File: src/rtl/fpu_result_demux_4ch.sv
// Purpose: steers one FP32 result stream to one of four consumers, each behind a
//          one-entry output register; optional per-channel drain counters (FPU_DEMUX_STATS_EN).
// Latency: 1 cycle from accept to out_valid. Backpressure: a stalled channel only blocks inputs addressed to it.
module fpu_result_demux_4ch #(
    parameter int WIDTH = 32,
    parameter int CNT_W = 16
) (
    input  logic                 clk,
    input  logic                 rst,
    input  logic                 in_valid,
    output logic                 in_ready,
    input  logic [WIDTH-1:0]     in_data,
    input  logic [1:0]           in_sel,
    output logic [3:0]           out_valid,
    input  logic [3:0]           out_ready,
    output logic [4*WIDTH-1:0]   out_data,
    output logic                 busy,
    output logic [4*CNT_W-1:0]   xfer_cnt
);

    logic [3:0]       valid_q, valid_d;
    logic [WIDTH-1:0] data_q [4];
    logic [WIDTH-1:0] data_d [4];
    logic             acc;
    logic [3:0]       drain;
    logic [3:0]       load;

    // A full channel can still accept when its consumer drains in the same cycle.
    always_comb begin
        in_ready = ~valid_q[in_sel] | out_ready[in_sel];
        acc      = in_valid & in_ready;
        drain    = valid_q & out_ready;
        for (int k = 0; k < 4; k++) begin
            load[k]    = acc && (in_sel == 2'(k));
            valid_d[k] = load[k] | (valid_q[k] & ~drain[k]);
            data_d[k]  = load[k] ? in_data : data_q[k];
        end
    end

    always_ff @(posedge clk or posedge rst) begin
        if (rst) begin
            valid_q <= '0;
            for (int k = 0; k < 4; k++) begin
                data_q[k] <= '0;
            end
        end else begin
            valid_q <= valid_d;
            for (int k = 0; k < 4; k++) begin
                data_q[k] <= data_d[k];
            end
        end
    end

    always_comb begin
        out_valid = valid_q;
        busy      = |valid_q;
        out_data  = '0;
        for (int k = 0; k < 4; k++) begin
            out_data[k*WIDTH +: WIDTH] = data_q[k];
        end
    end

`ifdef FPU_DEMUX_STATS_EN
    logic [CNT_W-1:0] cnt_q [4];
    logic [CNT_W-1:0] cnt_d [4];

    // Counters stick at all-ones rather than wrapping.
    always_comb begin
        xfer_cnt = '0;
        for (int k = 0; k < 4; k++) begin
            cnt_d[k] = (drain[k] && (cnt_q[k] != {CNT_W{1'b1}})) ? cnt_q[k] + CNT_W'(1) : cnt_q[k];
            xfer_cnt[k*CNT_W +: CNT_W] = cnt_q[k];
        end
    end

    always_ff @(posedge clk or posedge rst) begin
        if (rst) begin
            for (int k = 0; k < 4; k++) begin
                cnt_q[k] <= '0;
            end
        end else begin
            for (int k = 0; k < 4; k++) begin
                cnt_q[k] <= cnt_d[k];
            end
        end
    end
`else
    assign xfer_cnt = '0;
`endif

endmodule
File: config.mk
export PLATFORM = asap7
export DESIGN_NAME = fpu_result_demux_4ch
export DESIGN_NICKNAME = d
export VERILOG_FILES = /design/src/rtl/fpu_result_demux_4ch.sv
export SDC_FILE = /design/constraint.sdc
export NUM_CORES = 1
export LEC_CHECK = 0
export CAP_MARGIN = 25
export CORE_ASPECT_RATIO = 1.25
export CORE_MARGIN = 2
export CORE_UTILIZATION = 50
export CORNER = WC
export CTS_BUF_LIST = BUFx4_ASAP7_75t_R BUFx8_ASAP7_75t_R
export DETAILED_ROUTE_END_ITERATION = 12
export DONT_BUFFER_PORTS = 1
export PLACE_DENSITY = 0.69
export SLEW_MARGIN = 20
export SYNTH_ARGS = -nofsm -noshare
export SYNTH_HDL_FRONTEND = slang
export SYNTH_SLANG_ARGS = --single-unit
export TNS_END_PERCENT = 30
File: constraint.sdc
# times in ps, capacitances in fF
create_clock -name clk -period 790 [get_ports clk]
set_input_delay 158 -clock clk [delete_from_list [all_inputs] [get_ports clk]]
set_output_delay 158 -clock clk [all_outputs]
set_load 0.5 [all_outputs]
==> impl_metrics.env <==
export IMPL_worstSetupPathType="reg2out"
export IMPL_n_fill_cell=1017
export IMPL_dp_cells=890
export IMPL_yosys_warnings=1
export IMPL_layout_nets=840
export IMPL_p_per_area_nw_per_um2=4040
export IMPL_period_needed_ps=584.4
export IMPL_crit_buf_inv=0
export IMPL_diodes=0
export IMPL_yosysMostFrequentCell="INVx1"
export IMPL_max_slew_margin_pct=26.66
export IMPL_multi_input_area_um2=28.82
export IMPL_syn2layout_area_growth_pct=7.967
export IMPL_num_io_pins=239
export IMPL_via_count=6584
export IMPL_maxCapViolCount=0
export IMPL_dp_hpwl_mm=1.806
export IMPL_numCtsBuffers=17
export IMPL_ctsResizeCount=0
export IMPL_clock_sinks=132
export IMPL_synth_seq_cells=132
export IMPL_port_buffers=0
export IMPL_tightest_slew_ps=234.7
export IMPL_internal_power_mw=0.3015
export IMPL_worst_hold_path_type="in2async"
export IMPL_syn_area_um2=96.08
export IMPL_grt_max_degree=100
export IMPL_synth_top_area_share_pct=52.08
export IMPL_skew_ps=8.100
export IMPL_final_hold_violation_count=0
export IMPL_synth_cell_type_count=27
export IMPL_seqPwrFrac_pct=46.3
export IMPL_synth_area_leaders="DFFASRHQNx1 52%, OA21x2 10%, INVx1 7.6%"
export IMPL_worst_path_max_delay_cell="OR2x2"
export IMPL_die_y_um=19.50
export IMPL_gp_congestion=0.5604
export IMPL_yosysSeqAreaShare_pct=52.08
export IMPL_ys_top_cells_by_count="167 x INVx1, 132 x DFFASRHQNx1, 98 x BUFx2, 97 x OA21x2, 66 x AO21x1"
export IMPL_drtIter0Drc=174
export IMPL_die_w_um=16.40
export IMPL_power_frac_comb_pct=21.4
export IMPL_clk_pin_slew_ps=25
export IMPL_h_tree_depth=4
export IMPL_route_detailed_drc=0
export IMPL_critPathTopFamily="simple AND/OR/NAND/NOR gates"
export IMPL_outcome="complete, no violations"
export IMPL_final_util_pct=55.73
export IMPL_cp_required_ps=632
export IMPL_end_kind="output port"
export IMPL_clock_tree_root_cell="BUFx4"
export IMPL_rsz0062_at_grt="no"
export IMPL_cp_start_kind="flip-flop"
export IMPL_pwr_share_clk_pct=32.3
export IMPL_dr_pass1_iters=4
export IMPL_final_instance_count_excl_fill=924
export IMPL_ant_nets=0
export IMPL_synth_main_ff_cell="DFFASRHQNx1"
export IMPL_slew_viol_final=0
export IMPL_synth_top_area_cell="DFFASRHQNx1"
export IMPL_setup_viol=0
export IMPL_grt_pass1_vias=6007
export IMPL_core_area_um2=186.2
export IMPL_netlist_instances=696
export IMPL_avgSynthCellArea_um2=0.1380
export IMPL_async_reset_ff_share_pct=100.0
export IMPL_final_layout_size_suffix_gt1_share_pct=18.72
export IMPL_switching_share_pct=27.87
export IMPL_grt_usage_pct=9.222
export IMPL_start_util_pct=51.61
export IMPL_clockBufferDepth=2
export IMPL_vdd_drop_max_uv=1083
export IMPL_critPathMaxFanout=34
export IMPL_wirelength_mm=2.486
export IMPL_min_period_over_period_pct=73.97
export IMPL_ctsHoldBuffers=0
export IMPL_cp_common_cell="AO21x1"
export IMPL_max_stage_delay_ps=116
export IMPL_overflow=0
export IMPL_placementRows=56
export IMPL_switchingPower_mw=0.1168
export IMPL_cts_setup_buffers=0
export IMPL_pre_cts_ws_ps=247.5
export IMPL_regArea_um2=50.04
export IMPL_fin_ws_ps=205.6
export IMPL_cts_tree="built"
export IMPL_arrival_ps=426
export IMPL_viasPerCell=7.126
export IMPL_setup_tns_ps=0
export IMPL_crit_chain="OR2x2 -> AO21x1 -> AO21x1"
export IMPL_die_area_um2=319.7
export IMPL_avgRoutedWirePerCell_um=2.690
export IMPL_grt_pass1_wl_mm=3.654
export IMPL_timing_fmax_ghz=1.711
export IMPL_clk_latency_ps=114
export IMPL_cellLeakagePower_nw=815.8
layout make-up:
| class | count | share of cell area, % |
|---|---|---|
| Sequential cell | 132 | 48.24 |
| Multi-Input combinational cell | 277 | 27.79 |
| Tie cell | 196 | 8.264 |
| Inverter | 169 | 7.238 |
| Clock buffer | 24 | 3.837 |
| Tap cell | 112 | 3.148 |
| Timing Repair Buffer | 6 | 0.9276 |
| Clock inverter | 8 | 0.5622 |
power by group through the flow:
stage	clock network, mW	registers [mW]	logic, mW
after floorplan	0	0.196	0.0854
after global placement	0	0.197	0.0883
after detailed placement	0	0.197	0.0898
after CTS	0.136	0.194	0.0903
after global routing	0.142	0.195	0.0966
final	0.135	0.194	0.0898
worst register-to-register path, stage by stage (launching register included):
cell and delay, ps:
DFFASRHQNx1 112, OA211x2 121, NAND2x2 145, OA21x2 92
registers in the layout, summed over array words and instances (netlist names):
register and cells:
out_data 128, out_valid 4
metal layers:
metal	track usage, %	routed length [µm]	vias to the layer above
M1	-	-	2223
M2	17.84	726	3582
M3	17.86	1158	625
M4	5.621	417	154
M5	4.307	185	0
M6	0	0	0
M7	0	0	-
through the flow:
step                      total power, mW  instance area, µm²  hold WS [ps]
after floorplan                    0.2817               104.6         81.21
after global placement             0.2849               98.59         84.42
after detailed placement           0.2869               98.59         84.70
after CTS                          0.4206               103.2         26.78
after global routing               0.4344               103.7         18.17
final                              0.4191               103.7         27.53
worst paths after layout:
check                                    end    startpoint  slack [ps]  cells after the start
worst max register to register  out_data[90]  out_valid[2]         288                      3
worst min-delay path             out_data[5]           rst          28                      1
max in group asynchronous       out_data[53]           rst         616                      2
min in group clk                out_valid[3]  out_ready[3]          30                      1
worst min register to register  out_data[33]  out_data[33]          84                      1
worst max-delay path                in_ready  out_valid[1]         206                      3
cell usage in the layout, fill, tap and decap left out, types with 2 or more instances in the layout:
cell / count
BUFx2: 2
OA211x2: 3
INVx4: 3
OR5x2: 2
BUFx8: 21
AO21x1: 66
INVx1: 165
INVx3: 3
OR5x1: 30
INVx2: 5
AOI21x1: 32
AND5x1: 32
TIEHIx1: 132
OR2x2: 4
NOR2x1: 2
TIELOx1: 64
BUFx4: 3
OA21x2: 97
DFFASRHQNx1: 132
NAND2x2: 3
logic make-up (layout without fill, tap and decap cells):
family | count (synthesis) | after routing | synth area share, %
compound gates | 199 | 199 | 20.68
buf+inv | 285 | 207 | 17.83
flops | 132 | 132 | 52.08
other cells | 2 | 196 | 0.09105
simple gates | 78 | 78 | 9.317
Note: power is estimated with default switching activity, not from simulation.
